## config.mk

```make
export PLATFORM = asap7
export DESIGN_NAME = vc_switch_debounce
export DESIGN_NICKNAME = d
export VERILOG_FILES = /design/src/rtl/vc_board_pkg.sv /design/src/rtl/vc_debounce_bit.sv /design/src/rtl/vc_switch_debounce.sv
export SDC_FILE = /design/constraint.sdc
export NUM_CORES = 1
export LEC_CHECK = 0
export ABC_CLOCK_PERIOD_IN_PS = 590
export BUFFER_PORTS_ARGS = -buffer_cell BUFx2_ASAP7_75t_R
export CORE_ASPECT_RATIO = 1.75
export CORE_UTILIZATION = 40
export CORNER = TC
export CTS_CLUSTER_DIAMETER = 10
export CTS_CLUSTER_SIZE = 20
export DETAILED_ROUTE_END_ITERATION = 8
export GPL_TIMING_DRIVEN = 0
export RECOVER_POWER = 100
export SETUP_SLACK_MARGIN = 20.0
export SYNTH_ARGS = -nofsm -noshare
export SYNTH_HDL_FRONTEND = slang
export SYNTH_SLANG_ARGS = --single-unit
```

## constraint.sdc

```tcl
# times in ps, capacitances in fF
create_clock -name clk -period 590 [get_ports clk]
set_input_delay 59 -clock clk [delete_from_list [all_inputs] [get_ports clk]]
set_output_delay 59 -clock clk [all_outputs]
set_load 5 [all_outputs]
```

## src/rtl/vc_board_pkg.sv

```systemverilog
// Board-level constants shared by the switch conditioning path and later board-side blocks.
// Constants only; no logic, latency or backpressure.
package vc_board_pkg;

  localparam int VC_SW_WIDTH     = 8;
  localparam int VC_SYNC_STAGES  = 2;
  localparam int VC_DEB_PRESCALE = 50000;
  localparam int VC_DEB_STABLE   = 4;

endpackage

```

## src/rtl/vc_debounce_bit.sv

```systemverilog
// One switch bit: sync chain, stability counter, clean level and edge pulses.
// Latency SYNC_STAGES plus STABLE sample strobes to accept a level; no backpressure.
module vc_debounce_bit
  import vc_board_pkg::*;
#(
  parameter int SYNC_STAGES = VC_SYNC_STAGES,
  parameter int STABLE      = VC_DEB_STABLE
) (
  input  logic clk,
  input  logic rst_n,
  input  logic sample,
  input  logic sw_in,
  output logic sw_out,
  output logic rise,
  output logic fall
);

  localparam int CW = $clog2(STABLE + 1);
  localparam logic [CW-1:0] CNT_LAST = CW'(STABLE - 1);

  logic [SYNC_STAGES-1:0] sync_q, sync_d;
  logic [CW-1:0]          cnt_q, cnt_d;
  logic                   level_q, level_d;
  logic                   rise_q, rise_d;
  logic                   fall_q, fall_d;
  logic                   s;

  // Only the last sync stage feeds any decision logic.
  assign s = sync_q[SYNC_STAGES-1];

  always_comb begin
    sync_d  = {sync_q[SYNC_STAGES-2:0], sw_in};
    cnt_d   = cnt_q;
    level_d = level_q;
    rise_d  = 1'b0;
    fall_d  = 1'b0;
    if (sample) begin
      if (s == level_q) begin
        cnt_d = '0;
      end else if (cnt_q == CNT_LAST) begin
        level_d = s;
        cnt_d   = '0;
        rise_d  = s;
        fall_d  = ~s;
      end else begin
        cnt_d = cnt_q + CW'(1);
      end
    end
  end

  always_ff @(posedge clk or negedge rst_n) begin
    if (!rst_n) begin
      sync_q  <= '0;
      cnt_q   <= '0;
      level_q <= 1'b0;
      rise_q  <= 1'b0;
      fall_q  <= 1'b0;
    end else begin
      sync_q  <= sync_d;
      cnt_q   <= cnt_d;
      level_q <= level_d;
      rise_q  <= rise_d;
      fall_q  <= fall_d;
    end
  end

  assign sw_out = level_q;
  assign rise   = rise_q;
  assign fall   = fall_q;

endmodule

```

## src/rtl/vc_switch_debounce.sv

```systemverilog
// Synchronise and debounce raw switch levels; shared prescaler drives all bits.
// Latency SYNC_STAGES+1 .. SYNC_STAGES+STABLE*PRESCALE+1 cycles; ena=0 freezes everything.
module vc_switch_debounce
  import vc_board_pkg::*;
#(
  parameter int WIDTH       = VC_SW_WIDTH,
  parameter int SYNC_STAGES = VC_SYNC_STAGES,
  parameter int PRESCALE    = VC_DEB_PRESCALE,
  parameter int STABLE      = VC_DEB_STABLE
) (
  input  logic             clk,
  input  logic             rst_n,
  input  logic             ena,
  input  logic [WIDTH-1:0] sw_in,
  output logic [WIDTH-1:0] sw_out,
  output logic [WIDTH-1:0] rise,
  output logic [WIDTH-1:0] fall,
  output logic             tick
);

  localparam int PW = $clog2(PRESCALE);
  localparam logic [PW-1:0] PRE_LAST = PW'(PRESCALE - 1);

  logic [PW-1:0] pre_q, pre_d;
  logic          tick_q, tick_d;

  // The sample strobe and the exported tick share one edge, so sw_out moves in the tick cycle.
  always_comb begin
    pre_d  = pre_q;
    tick_d = 1'b0;
    if (ena) begin
      if (pre_q == PRE_LAST) begin
        pre_d  = '0;
        tick_d = 1'b1;
      end else begin
        pre_d = pre_q + PW'(1);
      end
    end
  end

  always_ff @(posedge clk or negedge rst_n) begin
    if (!rst_n) begin
      pre_q  <= '0;
      tick_q <= 1'b0;
    end else begin
      pre_q  <= pre_d;
      tick_q <= tick_d;
    end
  end

  assign tick = tick_q;

  for (genvar i = 0; i < WIDTH; i++) begin : g_bit
    vc_debounce_bit #(
      .SYNC_STAGES (SYNC_STAGES),
      .STABLE      (STABLE)
    ) u_bit (
      .clk    (clk),
      .rst_n  (rst_n),
      .sample (tick_d),
      .sw_in  (sw_in[i]),
      .sw_out (sw_out[i]),
      .rise   (rise[i]),
      .fall   (fall[i])
    );
  end

endmodule

```

* Word-level counts from Yosys, hierarchy flattened
Index checks and enable logic that the tools add are counted.
** Operators by class
- Bitwise gates (word level) :: 16
- Equality and inequality tests :: 17
- Reduce and logical (&&, ||, !) cells :: 8
- Mux-type cells :: 67
- $add $sub $neg :: 9
** Operator list (count)
- $mux 1 :: 50
- $mux 3 :: 16
- $add 3x1->3 const B :: 8
- $eq 3x2->1 const B :: 8
- $reduce_and 3->1 :: 8
- $add 16x1->16 const B :: 1
- $eq 16x16->1 const B :: 1
- $mux 16 :: 1
- $not 1->1 :: 16
- $eq 1x1->1 :: 8
** Word-level totals
- Word-level logic and storage cells :: 159
- Output and inout bits :: 25
- Register bits after elaboration :: 81
- Input port bits :: 11

* Depth between registers and ports, before layout
Gate-level depths: netlist of run 1.
- Word-level depth :: 4
- Gate-level depth with buffers :: 7
- Gate-level depth less buffers :: 6

* Modules after synthesis
Synthesis of run 1 repeated with hierarchy kept, for this count alone.
** Unflattened totals
- Cell total of the unflattened synthesis :: 339
- Area, all modules :: 52.444 µm²
** By module, submodules not included
- vc_debounce_bit :: instances 8, cells each 32, area each 4.928 µm²
- vc_switch_debounce :: instances 1, cells each 83, area each 13.020 µm²

* Worst setup path after synthesis of run 1
No wires, ideal clock.
- Path type :: register to register
- Start point :: register pre_q[1]
- End point :: register pre_q[12]
- Clock period less this slack :: 291.2 ps
- Library setup time :: 18.9 ps
- Arrival time :: 272.3 ps
- Path slack :: 298.8 ps
- Stages on the path, launching flop included :: 6
- Cells stage by stage :: DFFASRHQNx1 OR3x1 OR4x2 OR3x2 OR3x1 XOR2x2
** On the way
- Longest elaborated chain between the ends :: 2
** RTL lines
- start: declaration :: line vc_switch_debounce.sv:24 : logic [PW-1:0] pre_q, pre_d;
- start signal: assignment :: line vc_switch_debounce.sv:46 : pre_q <= pre_d;
- $add 16x1->16 / $eq 16x16->1 (equally long branches) :: line vc_switch_debounce.sv:36, vc_switch_debounce.sv:32
- $mux 16 (*) :: line vc_switch_debounce.sv:32 : if (pre_q == PRE_LAST) begin
Mark *: on every way between the ends. The rest lies on a longest branch, timed or not.
A chain may end at the register's enable or synchronous reset.

* Worst setup path in the final report of run 1
- Start point :: register pre_q[6]
- End point :: register g_bit[2].u_bit.fall_q
** On the way
- Longest elaborated chain between the ends :: 4
** RTL lines
- $eq 16x16->1 :: line vc_switch_debounce.sv:32
- $mux 1 :: line vc_switch_debounce.sv:32
- $mux 1 :: line vc_switch_debounce.sv:31 : if (ena) begin
- named net g_bit[0].u_bit.sample :: line vc_debounce_bit.sv:11 : input logic sample,
- $mux 1 :: line vc_debounce_bit.sv:37 : if (sample) begin
- named net g_bit[2].u_bit.fall_d :: line vc_debounce_bit.sv:25 : logic fall_q, fall_d;
- end signal: assignment :: line vc_debounce_bit.sv:63 : fall_q <= fall_d;
- end: declaration :: line vc_debounce_bit.sv:25
The timed path passes the listed nets, and every way through them passes these cells.

==> summary.md, run 1 <==
| Metric | Value |
|---|---|
| M4 WL | `68 um` |
| Final Setup Violations | `0` |
| IO Pins | `36` |
| Overflow after GRT | `0` |
| Max-cap check violation count | `0` |
| Via count | `3,582` |
| Async SR Flop Fraction | `100.0%` |
| RSZ-0062 raised after global routing | `no` |
| Crit path launch | `pre_q[6]` |
| Critical path peak fanout | `10` |
| CP Capture Type | `flop` |
| Hold path endpoint | `g_bit[3].u_bit.sync_q[0]` |
| Ratio of cells with drive above 1 in the final layout | `26.99%` |
| Pre-CTS setup slack | `279.3 ps` |
| M3 WL post-DR | `555 um` |
| Total routed wirelength | `957 um` |
| Hold path start | `sw_in[3]` |
| DRC | `0` |
| Final worst path period need | `388.9 ps` |
| Relative slew slack | `38.01%` |
| Port Buffers | `35` |
| Via/cell ratio | `5.960` |
| CTS sink cnt | `81` |
| Critical path data required time | `635 ps` |
| Total power | `290.0 uW` |
| Mapped Avg Cell Area | `0.1562 sq um` |
| Final Hold Fails | `0` |
| Setup Fix Bufs, Post-CTS | `0` |
| Antenna Cells | `0` |
| Fmax | `2572 MHz` |
| Number of global-route vias before repair | `3,484` |
| CTS tree | `done` |
| Worst-skew pair later-pin latency | `64 ps` |
| Status | `finished clean` |
| Critical path launch point type | `flop` |
| Non-filler instance count after layout | `601` |
| Die area | `188.9 sq um` |
| RD Place Congestion | `0.5650` |
| Worst hold path depth | `2` |
| FF-to-FF path depth | `7` |
| Post_cts resized | `0` |
| Worst path setup slack after routing | `201.1 ps` |
| Leakage | `43.77 nW` |
| Initial Util | `41.23%` |
| First-iteration detailed-routing DRC count | `135` |
| RR Startpoint | `pre_q[6]` |
| Synth cell types | `32` |
| Reg2Reg Setup Slack | `201 ps` |
| First-pass GRT wire length | `1574 um` |
| Clock Tree Root | `BUFx4` |
| Kind of critical path | `flop to flop` |
| Synth Instances | `349` |
| Post-DRT Antenna Nets | `0` |
| Gr usage total | `6.559%` |
| Max-slew violations | `0` |
| Synth Flop Type | `DFFASRHQNx1` |
| Worst Clk Skew | `5.205 ps` |
| Area grow syn2layout | `20.64%` |
| RR Endpoint | `g_bit[2].u_bit.fall` |
| Reg clk slew, reported paths | `27 ps` |
| Least-Margin Pin Slew | `198.4 ps` |
| Final Net Count | `495` |
| Die Ht | `17.45 um` |
| Synthesized cell area | `54.53 sq um` |
| Pwr Density | `4409 mW/mm^2` |
| Wire per inst | `1.592 um` |
| Part of the cycle the worst path needs | `65.91%` |
| H-tree depth | `3` |
| Wl on M2 | `305 um` |
| Peak VDD IR | `1047 uV` |
| Die X | `10.83 um` |
| Core footprint | `132.3 sq um` |
| DP HPWL | `672.8 um` |
| CTS max path bufs | `2` |
| Worst min path class | `primary input to flop` |
| Synth warn | `1` |
| Synth Register Bits | `81` |
| Num rows | `56` |
| Total CTS buffers | `9` |
| Pre-Repair DR Iteration Count | `4` |
| Post-Place Cells | `577` |
| Largest net degree at the start of global routing | `47` |
| Sequential area share after synthesis | `56.31%` |
| Setup TNS | `0 ps` |
| Arr. time, crit path | `434 ps` |
## worst max-delay path, stage by stage, from the launching register on
cell	delay, ps
DFFASRHQNx1	77
INVx1	20
AND4x1	32
AND3x1	50
NAND2x1	44
INVx1	53
BUFx2	46
AND5x1	45
## cells in the final DEF, fill, tap and decap left out
cell type	instances
AND2x2	3
AOI21x1	12
OAI22x1	3
TIEHIx1	81
AO21x1	5
BUFx2	78
INVx4	2
BUFx10	1
OA211x2	5
OR2x4	1
OR4x1	5
INVx3	2
OAI21x1	6
AND4x1	14
AND3x1	9
INVx1	75
AND5x1	24
OA21x2	12
AO221x1	4
NAND3x1	1
XOR2x2	14
AND4x2	1
DFFASRHQNx1	81
INVx2	1
XNOR2x2	3
BUFx4	9
OR3x1	10
NOR2x1	14
NAND2x1	3
OR5x1	10
## per-stage QoR
| step | utilization, % | instance area [sq um] | hold slack [ps] |
|---|---|---|---|
| global route | 49.74 | 65.79 | 4.303 |
| CTS | 50.25 | 66.47 | 5.264 |
| finish | 49.74 | 65.79 | 7.684 |
| floorplan | - | 58.03 | 37.84 |
| global placement | 48.27 | 63.85 | 46.67 |
| detailed placement | 48.61 | 64.30 | 47.44 |
## synth_stat cells (5+ instances only)
cell type / count / share of area [%]
OR3x1: 9 / 1.4
NOR2x1: 14 / 2.2
DFFASRHQNx1: 81 / 56
AOI21x1: 12 / 2.6
XOR2x2: 14 / 4.1
OR5x1: 10 / 2.1
AO21x1: 5 / 0.80
AND5x1: 24 / 5.1
AND4x1: 14 / 2.6
OAI21x1: 6 / 1.3
BUFx2: 31 / 4.1
OA21x2: 12 / 2.2
AND3x1: 8 / 1.3
OA211x2: 5 / 1.1
INVx1: 74 / 5.9
## worst max path at each step
stage                                      to  slack (ps)  depth (start not counted)
after global routing      g_bit[2].u_bit.fall         185                          7
after detailed placement  g_bit[4].u_bit.fall         279                          8
after CTS                           pre_q[12]         278                          5
after floorplan                     pre_q[12]         299                          5
final                     g_bit[2].u_bit.fall         201                          7
after global placement    g_bit[0].u_bit.rise         283                          8
## routing by layer
metal  vias up  GRT usage, %  part of all wire, %
M1        1355             -                    -
M2        2050         12.73                   32
M3         146         14.90                   58
M4          31         1.881                  7.1
M5           0         2.160                  2.9
M6           0             0                    0
M7           -             0                    0
## repair_timing
item,CTS,global route
hold endpoints to repair,8,0
hold buffers,8,0
endpoints found under the setup margin,0,0
## report_power, final
group | internal, mW | total (mW) | switching [mW] | leakage, nW
logic | 0.0216 | 0.0432 | 0.0216 | 28.3
clock network | 0.0408 | 0.0969 | 0.0561 | 1.88
registers | 0.133 | 0.150 | 0.0171 | 13.6
total | 0.195 | 0.290 | 0.0947 | 43.8
## cell type report
cell class              instances  area (sq um)
flip-flops and latches         81         30.71
inverters                      76         3.339
clock inverters                 4        0.3208
clock buffers                  12         1.268
repair buffers                 44         3.208
plain buffers                  32         2.333
tie cells                      81         3.543
multi-input cells             159         17.80
fillers                       727         66.48
well taps                     112         3.266
## flip-flops by register name, indices dropped and copies added (netlist names)
register            flops
g_bit.u_bit.cnt_q      24
g_bit.u_bit.fall        8
g_bit.u_bit.rise        8
g_bit.u_bit.sw_out      8
g_bit.u_bit.sync_q     16
pre_q                  16
tick                    1
## kinds of logic (layout without fill, tap and decap cells)
logic type / Yosys count / in the layout / share of synthesized area, %
flops: 81 / 81 / 56.31
simple gates: 95 / 95 / 18.18
other cells: 1 / 81 / 0.08021
xor+xnor: 17 / 17 / 5.000
compound gates: 47 / 47 / 9.840
buf+inv: 108 / 168 / 10.59
(Power assumes the default switching activity.)
==> run 2, diff against run 1 <==
- ABC_CLOCK_PERIOD_IN_PS: 590 -> 340
- clock period: 590 -> 340 ps (I/O delays scaled with it)
==> run 2 against run 1 <==
First-iteration DRC count decreased by 13%; cell area rose by 2.5%; critical path depth is 1 lower; non-clock buffer count rose by 20; worst hold slack got worse by 4.7 ps; fmax is 22% higher; final cell count increased by 3.3%; setup slack got worse by 180 ps; via count grew 4.0%; flip-flop and latch count stayed put; sequential share of layout area is 1.2 points lower; critical path type unchanged; critical endpoint unchanged.
==> summary.md, run 2 (synthesized netlist as in run 1, its figures left out) <==
| Metric | Value |
|---|---|
| Total CTS buffers | `9 (unchanged)` |
| Pre-Repair DR Iteration Count | `3 (-1)` |
| Initial Util | `41.23% (unchanged)` |
| Number of global-route vias before repair | `3,577 (+2.7%)` |
| CTS max path bufs | `2 (unchanged)` |
| Relative slew slack | `37.84% (-0.16 points)` |
| RD Place Congestion | `0.5650 (unchanged)` |
| Kind of critical path | `flop to flop` |
| Fmax | `3149 MHz (+22%)` |
| Part of the cycle the worst path needs | `93.41% (+27 points)` |
| Largest net degree at the start of global routing | `47 (unchanged)` |
| Max-slew violations | `0 (unchanged)` |
| RSZ-0062 raised after global routing | `no` |
| Max-cap check violation count | `0 (unchanged)` |
| Overflow after GRT | `0 (unchanged)` |
| Worst-skew pair later-pin latency | `65 ps (about the same)` |
| Worst min path class | `primary input to flop` |
| Port Buffers | `35 (unchanged)` |
| First-iteration detailed-routing DRC count | `117 (-13%)` |
| Min Hold Slack | `3.011 ps (-4.673 ps)` |
| Gr usage total | `6.711% (+0.15 points)` |
| Worst Clk Skew | `5.442 ps (+0.2372 ps)` |
| Total routed wirelength | `978 um (+2.2%)` |
| Reg clk slew, reported paths | `27 ps (about the same)` |
| Final Setup Violations | `0 (unchanged)` |
| Arr. time, crit path | `363 ps (-71 ps)` |
| Commonest non-fill, non-tap cell in the layout | `BUFx2` |
| Top reg by flops | `g_bit.u_bit.cnt_q` |
| Non-filler instance count after layout | `621 (+3.3%)` |
| Num rows | `56 (unchanged)` |
| Critical path data required time | `386 ps (-249 ps)` |
| Critical path launch point type | `flop` |
| Post-DRT Antenna Nets | `0 (unchanged)` |
| Least-Margin Pin Slew | `198.9 ps (+0.5194 ps)` |
| IO Pins | `36 (unchanged)` |
| Area grow syn2layout | `23.72%` |
| Status | `finished clean` |
| Die X | `10.83 um (unchanged)` |
| Pwr Density | `7555 mW/mm^2 (+71%)` |
| CP Capture Type | `flop` |
| Setup TNS | `0 ps (unchanged)` |
| Via/cell ratio | `5.997 (+0.62%)` |
| Top flop regs | `g_bit.u_bit.cnt_q: 24 flops, g_bit.u_bit.sync_q: 16 flops, pre_q: 16 flops` |
| Final Net Count | `515 (+4.0%)` |
| DRC | `0 (unchanged)` |
| Ratio of cells with drive above 1 in the final layout | `30.45% (+3.5 points)` |
| Via count | `3,724 (+4.0%)` |
| Core footprint | `132.3 sq um (unchanged)` |
| Clock Tree Root | `BUFx4` |
| H-tree depth | `3 (unchanged)` |
| Die Ht | `17.45 um (unchanged)` |
| Critical path peak fanout | `10 (unchanged)` |
| Max reg flops | `24 (unchanged)` |
| Leakage | `45.50 nW (+3.9%)` |
| Wire per inst | `1.575 um (-1.1%)` |
| DP HPWL | `672.8 um (unchanged)` |
| Final Hold Fails | `0 (unchanged)` |
| CTS tree | `done` |
| CTS sink cnt | `81 (unchanged)` |
| Die area | `188.9 sq um (unchanged)` |
| Peak VDD IR | `1813 uV (+73%)` |
| Antenna Cells | `0 (unchanged)` |
| Final worst path period need | `317.6 ps (-71.27 ps)` |
| Total power | `509.7 uW (+76%)` |
| First-pass GRT wire length | `1612 um (+2.4%)` |
| Commonest non-fill, non-tap cells in the layout | `97 x BUFx2, 81 x DFFASRHQNx1, 81 x TIEHIx1` |
| Post-Place Cells | `577 (unchanged)` |
-- run 2: cell count changes in the layout (fill, tap and decap cells not counted), sizes merged --
cell and change:
BUF +20
-- run 2: worst max-delay path, cell delays in order (launching register included) --
cell	delay (ps)
DFFASRHQNx1	82
OR4x1	53
NOR2x1	27
NAND2x2	26
INVx3	24
BUFx2	36
AND5x1	45
-- run 2: path summary, 6_finish.rpt --
check	startpoint	endpoint	slack, ps	depth (start not counted)
max	pre_q[0]	g_bit[2].u_bit.fall	22	6
min	sw_in[4]	g_bit[4].u_bit.sync_q[0]	3	3
max reg2reg	pre_q[0]	g_bit[2].u_bit.fall	22	6
min reg2reg	g_bit[7].u_bit.sync_q[0]	g_bit[7].u_bit.sync_q[1]	46	1
max in group asynchronous	rst_n	g_bit[6].u_bit.cnt_q[1]	190	4
min in group asynchronous	rst_n	pre_q[14]	11	3
-- run 2: power by group --
part           internal (mW)  switching (mW)
combinational         0.0424          0.0414
sequential             0.231          0.0275
clock                 0.0708          0.0970
total                  0.344           0.166
-- run 2: cell type report --
type / instances / area [sq um]
inverter: 76 / 3.368
timing repair buffer: 64 / 4.680
multi-input combinational: 159 / 17.98
clock inverter: 4 / 0.3208
buffer: 32 / 2.333
tie: 81 / 3.543
clock buffer: 12 / 1.268
fill: 747 / 64.81
sequential: 81 / 30.71
tap: 112 / 3.266
-- run 2: timing repair --
action                                 4_1_cts  5_1_grt
hold buffers                                24        3
setup buffers                                0        1
gates resized for setup                      0        0
endpoints found under the hold margin       44        3
setup endpoints to repair                    0        1
-- run 2: metrics by stage --
step                      instance area, sq um  util (%)  setup slack [ps]
final                                    67.46     51.00             22.42
after global routing                     67.46     51.00             12.50
after CTS                                67.64     51.14             27.86
after detailed placement                 64.30     48.61             33.73
after global placement                   63.85     48.27             36.99
after floorplan                          58.03         -             48.78
-- run 2: routing by layer --
layer	up-vias	GRT usage (%)	wire length, um
M3	146	15.34	566
M5	0	2.052	25
M6	0	0	0
M4	32	1.881	64
M7	-	0	0
M2	2151	13.11	321
M1	1395	-	-
==> run 3, diff against run 2 <==
- ABC_AREA: default -> 1
==> run 3 against run 2 <==
Via count fell by 3.3%; flip-flop and latch count did not move; setup slack improved by 3.5 ps; fmax rose by 1.1%; non-clock buffer count fell by 4; utilization fell by 1.1 points; synthesized cell count rose by 19%; critical path type unchanged; largest cell class unchanged; final cell count rose by 12%; synthesized area rose by 10%.
==> summary.md, run 3 <==
| Metric | Value |
|---|---|
| Status | `finished clean` |
| Initial Util | `40.94% (-0.29 points)` |
| Mapped Avg Cell Area | `0.1444 sq um (-7.6%)` |
| Ranking of synthesized cells by area | `DFFASRHQNx1 51%, NAND2x1 8.9%, NOR2x1 8.3%` |
| Setup Fix Bufs, Post-CTS | `0 (unchanged)` |
| Die area | `205.5 sq um (+8.8%)` |
| Antenna Cells | `0 (unchanged)` |
| Number of global-route vias before repair | `3,667 (+2.5%)` |
| Synth Instances | `417 (+19%)` |
| Synth Flop Type | `DFFASRHQNx1` |
| Ratio of cells with drive above 1 in the final layout | `25.57% (-4.9 points)` |
| Clock Tree Root | `BUFx4` |
| Total routed wirelength | `951 um (-2.8%)` |
| Worst Clk Skew | `4.730 ps (-0.7116 ps)` |
| CTS tree | `done` |
| Net switching power | `216.1 uW (+30%)` |
| Sw frac | `35.18% (+2.6 points)` |
| Clock share of power | `30.3% (-2.6 points)` |
| Worst path slowest cell | `DFFASRHQNx1` |
| Final Hold Fails | `0 (unchanged)` |
| Core footprint | `147.1 sq um (+11%)` |
| DP HPWL | `714.5 um (+6.2%)` |
| Final Net Count | `581 (+13%)` |
| Port Buffers | `35 (unchanged)` |
| Least-Margin Pin Slew | `190.5 ps (-8.351 ps)` |
| IO Pins | `36 (unchanged)` |
| Async SR Flop Fraction | `100.0% (unchanged)` |
| Gr usage total | `6.200% (-0.51 points)` |
| Max-slew violations | `0 (unchanged)` |
| CTS sink cnt | `81 (unchanged)` |
| Part of the cycle the worst path needs | `92.38% (-1.0 points)` |
| Synthesized cell area | `60.22 sq um (+10%)` |
| Commonest non-fill, non-tap cells in the layout | `90 x BUFx2, 81 x DFFASRHQNx1, 81 x TIEHIx1` |
| Fmax | `3184 MHz (+1.1%)` |
| Max reg flops | `24 (unchanged)` |
| RD Place Congestion | `0.5440 (-3.7%)` |
| Most frequent cells after synthesis | `81 x DFFASRHQNx1, 74 x INVx1, 61 x NAND2x1` |
| CP Buf/Inv Count | `1 (-1)` |
| Pre-Repair DR Iteration Count | `2 (-1)` |
| Die X | `11.27 um (+4.1%)` |
| CTS max path bufs | `2 (unchanged)` |
| Commonest non-fill, non-tap cell in the layout | `BUFx2` |
| DRC | `0 (unchanged)` |
| Reg clk slew, reported paths | `25 ps (-2 ps)` |
| Pint | `398.2 uW (+16%)` |
| Critical path peak fanout | `10 (unchanged)` |
| Logic gate share of total power | `25.7% (+9.2 points)` |
| M4 WL | `44 um (-31%)` |
| Num rows | `59 (+5.4%)` |
| Post-DRT Antenna Nets | `0 (unchanged)` |
| Reg2Reg Setup Slack | `26 ps (+3 ps)` |
| Sequential area share after synthesis | `50.99% (-5.3 points)` |
| Peak VDD IR | `2502 uV (+38%)` |
| Synth Register Bits | `81 (unchanged)` |
| Pre-CTS setup slack | `32.86 ps (-0.8685 ps)` |
| Top cell type's share of synthesized area | `50.99% (-5.3 points)` |
| Worst min path class | `primary input to asynchronous set/reset pin` |
| M3 WL post-DR | `565 um (-0.18%)` |
| CP top delay family | `simple AND/OR/NAND/NOR gates` |
| Max-cap check violation count | `0 (unchanged)` |
| Total CTS buffers | `9 (unchanged)` |
| Leakage | `52.36 nW (+15%)` |
| Final worst path period need | `314.1 ps (-3.489 ps)` |
| Relative slew slack | `40.45% (+2.6 points)` |
| First-pass GRT wire length | `1609 um (-0.19%)` |
| # hold bufs at CTS | `23 (-4.2%)` |
| Most frequent cell after synthesis | `DFFASRHQNx1` |
| Arr. time, crit path | `360 ps (-3 ps)` |
| CP Capture Type | `flop` |
| Synth cell types | `30 (-6.3%)` |
| CP cell instances | `NOR2x2 > NAND2x2 > NOR3x1 > NAND2x2 > BUFx2 > NOR2x2 > AOI21x1` |
| Wl on M2 | `310 um (-3.4%)` |
| Filler cells | `849 (+14%)` |
| Critical path launch point type | `flop` |
| Kind of critical path | `flop to flop` |
| Slowest stage delay, CP | `77 ps (-5 ps)` |
| Area grow syn2layout | `21.79%` |
| Setup TNS | `0 ps (unchanged)` |
| Worst path setup slack after routing | `25.91 ps (+3.489 ps)` |
| H-tree depth | `3 (unchanged)` |
| RSZ-0062 raised after global routing | `no` |
| Die Ht | `18.23 um (+4.5%)` |
| Top reg by flops | `g_bit.u_bit.cnt_q` |
| Post_cts resized | `0 (unchanged)` |
| Critical path data required time | `386 ps (about the same)` |
| Top flop regs | `g_bit.u_bit.cnt_q: 24 flops, g_bit.u_bit.sync_q: 16 flops, pre_q: 16 flops` |
| Overflow after GRT | `0 (unchanged)` |
| Yosys top cell by area | `DFFASRHQNx1` |
| Final Setup Violations | `0 (unchanged)` |
| Via/cell ratio | `5.198 (-13%)` |
| Flop pwr share | `44.0% (-6.6 points)` |
| Wire per inst | `1.372 um (-13%)` |
| First-iteration detailed-routing DRC count | `72 (-38%)` |
| Pwr Density | `8377 mW/mm^2 (+11%)` |
| Worst-skew pair later-pin latency | `64 ps (about the same)` |
| Synth warn | `1 (unchanged)` |
| Largest net degree at the start of global routing | `42 (-11%)` |
| Via count | `3,602 (-3.3%)` |
==> run 3: changes by cell type in the layout (fill, tap and decap cells not counted), sizes merged, moves of 10 or more <==
cell   before  now
AND4       15    5
AND5       24    0
NAND2       3   64
NOR2       14   61
NOR3        0   11
OR5        10    0
==> run 3: path summary, 6_finish.rpt <==
kind,startpoint,end,cells past startpoint
worst max-delay path,pre_q[1],g_bit[0].u_bit.cnt_q[1],7
worst min-delay path,rst_n,g_bit[0].u_bit.sync_q[0],2
worst max register to register,pre_q[1],g_bit[0].u_bit.cnt_q[1],7
worst min register to register,g_bit[4].u_bit.sync_q[0],g_bit[4].u_bit.sync_q[1],1
max in group asynchronous,rst_n,pre_q[15],3
min in group clk,sw_in[1],g_bit[1].u_bit.sync_q[0],4
==> run 3: layout make-up <==
cell class	instances	area (sq um)	area share [%]
Sequential cell	81	30.71	41.87
Multi-Input combinational cell	228	23.33	31.81
Timing Repair Buffer	62	4.520	6.163
Tie cell	81	3.543	4.831
Inverter	77	3.485	4.751
Tap cell	118	3.441	4.692
Buffer	30	2.493	3.400
Clock buffer	13	1.575	2.147
Clock inverter	3	0.2479	0.3380
==> run 3: power by group through the flow <==
stage                     Combinational (mW)  Sequential [mW]  Clock, mW
after floorplan                        0.136            0.275          0
after global placement                 0.153            0.277          0
final                                  0.158            0.270      0.186
after global routing                   0.167            0.273      0.198
after detailed placement               0.156            0.278          0
after CTS                              0.161            0.271      0.190
==> run 3: worst register-to-register path, stage by stage (launching register included) <==
cell	delay, ps
DFFASRHQNx1	77
NOR2x2	25
NAND2x2	30
NOR3x1	31
NAND2x2	35
BUFx2	57
NOR2x2	25
AOI21x1	16
==> run 3: cells by family (layout without fill, tap and decap cells) <==
kind of cell              count (synthesis)  count (layout)  share of synthesized area, %
xor gates and xnor gates                  8               8                         2.131
buffers and inverters                   107             185                         10.10
AOI/OAI and AO/OA                        45              45                         8.547
DFF                                      81              81                         50.99
and+or+nand+nor                         175             175                         28.16
other                                     1              81                       0.07264
==> run 3: metrics by stage <==
stage                     cells  utilization, %  instance area, sq um  hold WS, ps  power, mW
after CTS                   690           50.07                 73.66       0.1212     0.6217
after global routing        693           49.86                 73.34        13.63     0.6377
after floorplan             497               -                 63.71        12.84     0.4106
after detailed placement    651           47.70                 70.16        39.48     0.4335
after global placement      650           47.39                 69.71        39.40     0.4307
final                       693           49.86                 73.34        14.02     0.6144
==> run 3: metal layers <==
layer | share of wire, % | track usage [%] | vias to the layer above
M6 | 0 | 0 | 0
M1 | - | - | 1459
M2 | 33 | 11.25 | 2014
M4 | 4.6 | 1.873 | 33
M3 | 59 | 14.70 | 96
M7 | 0 | 0 | -
M5 | 3.3 | 2.035 | 0
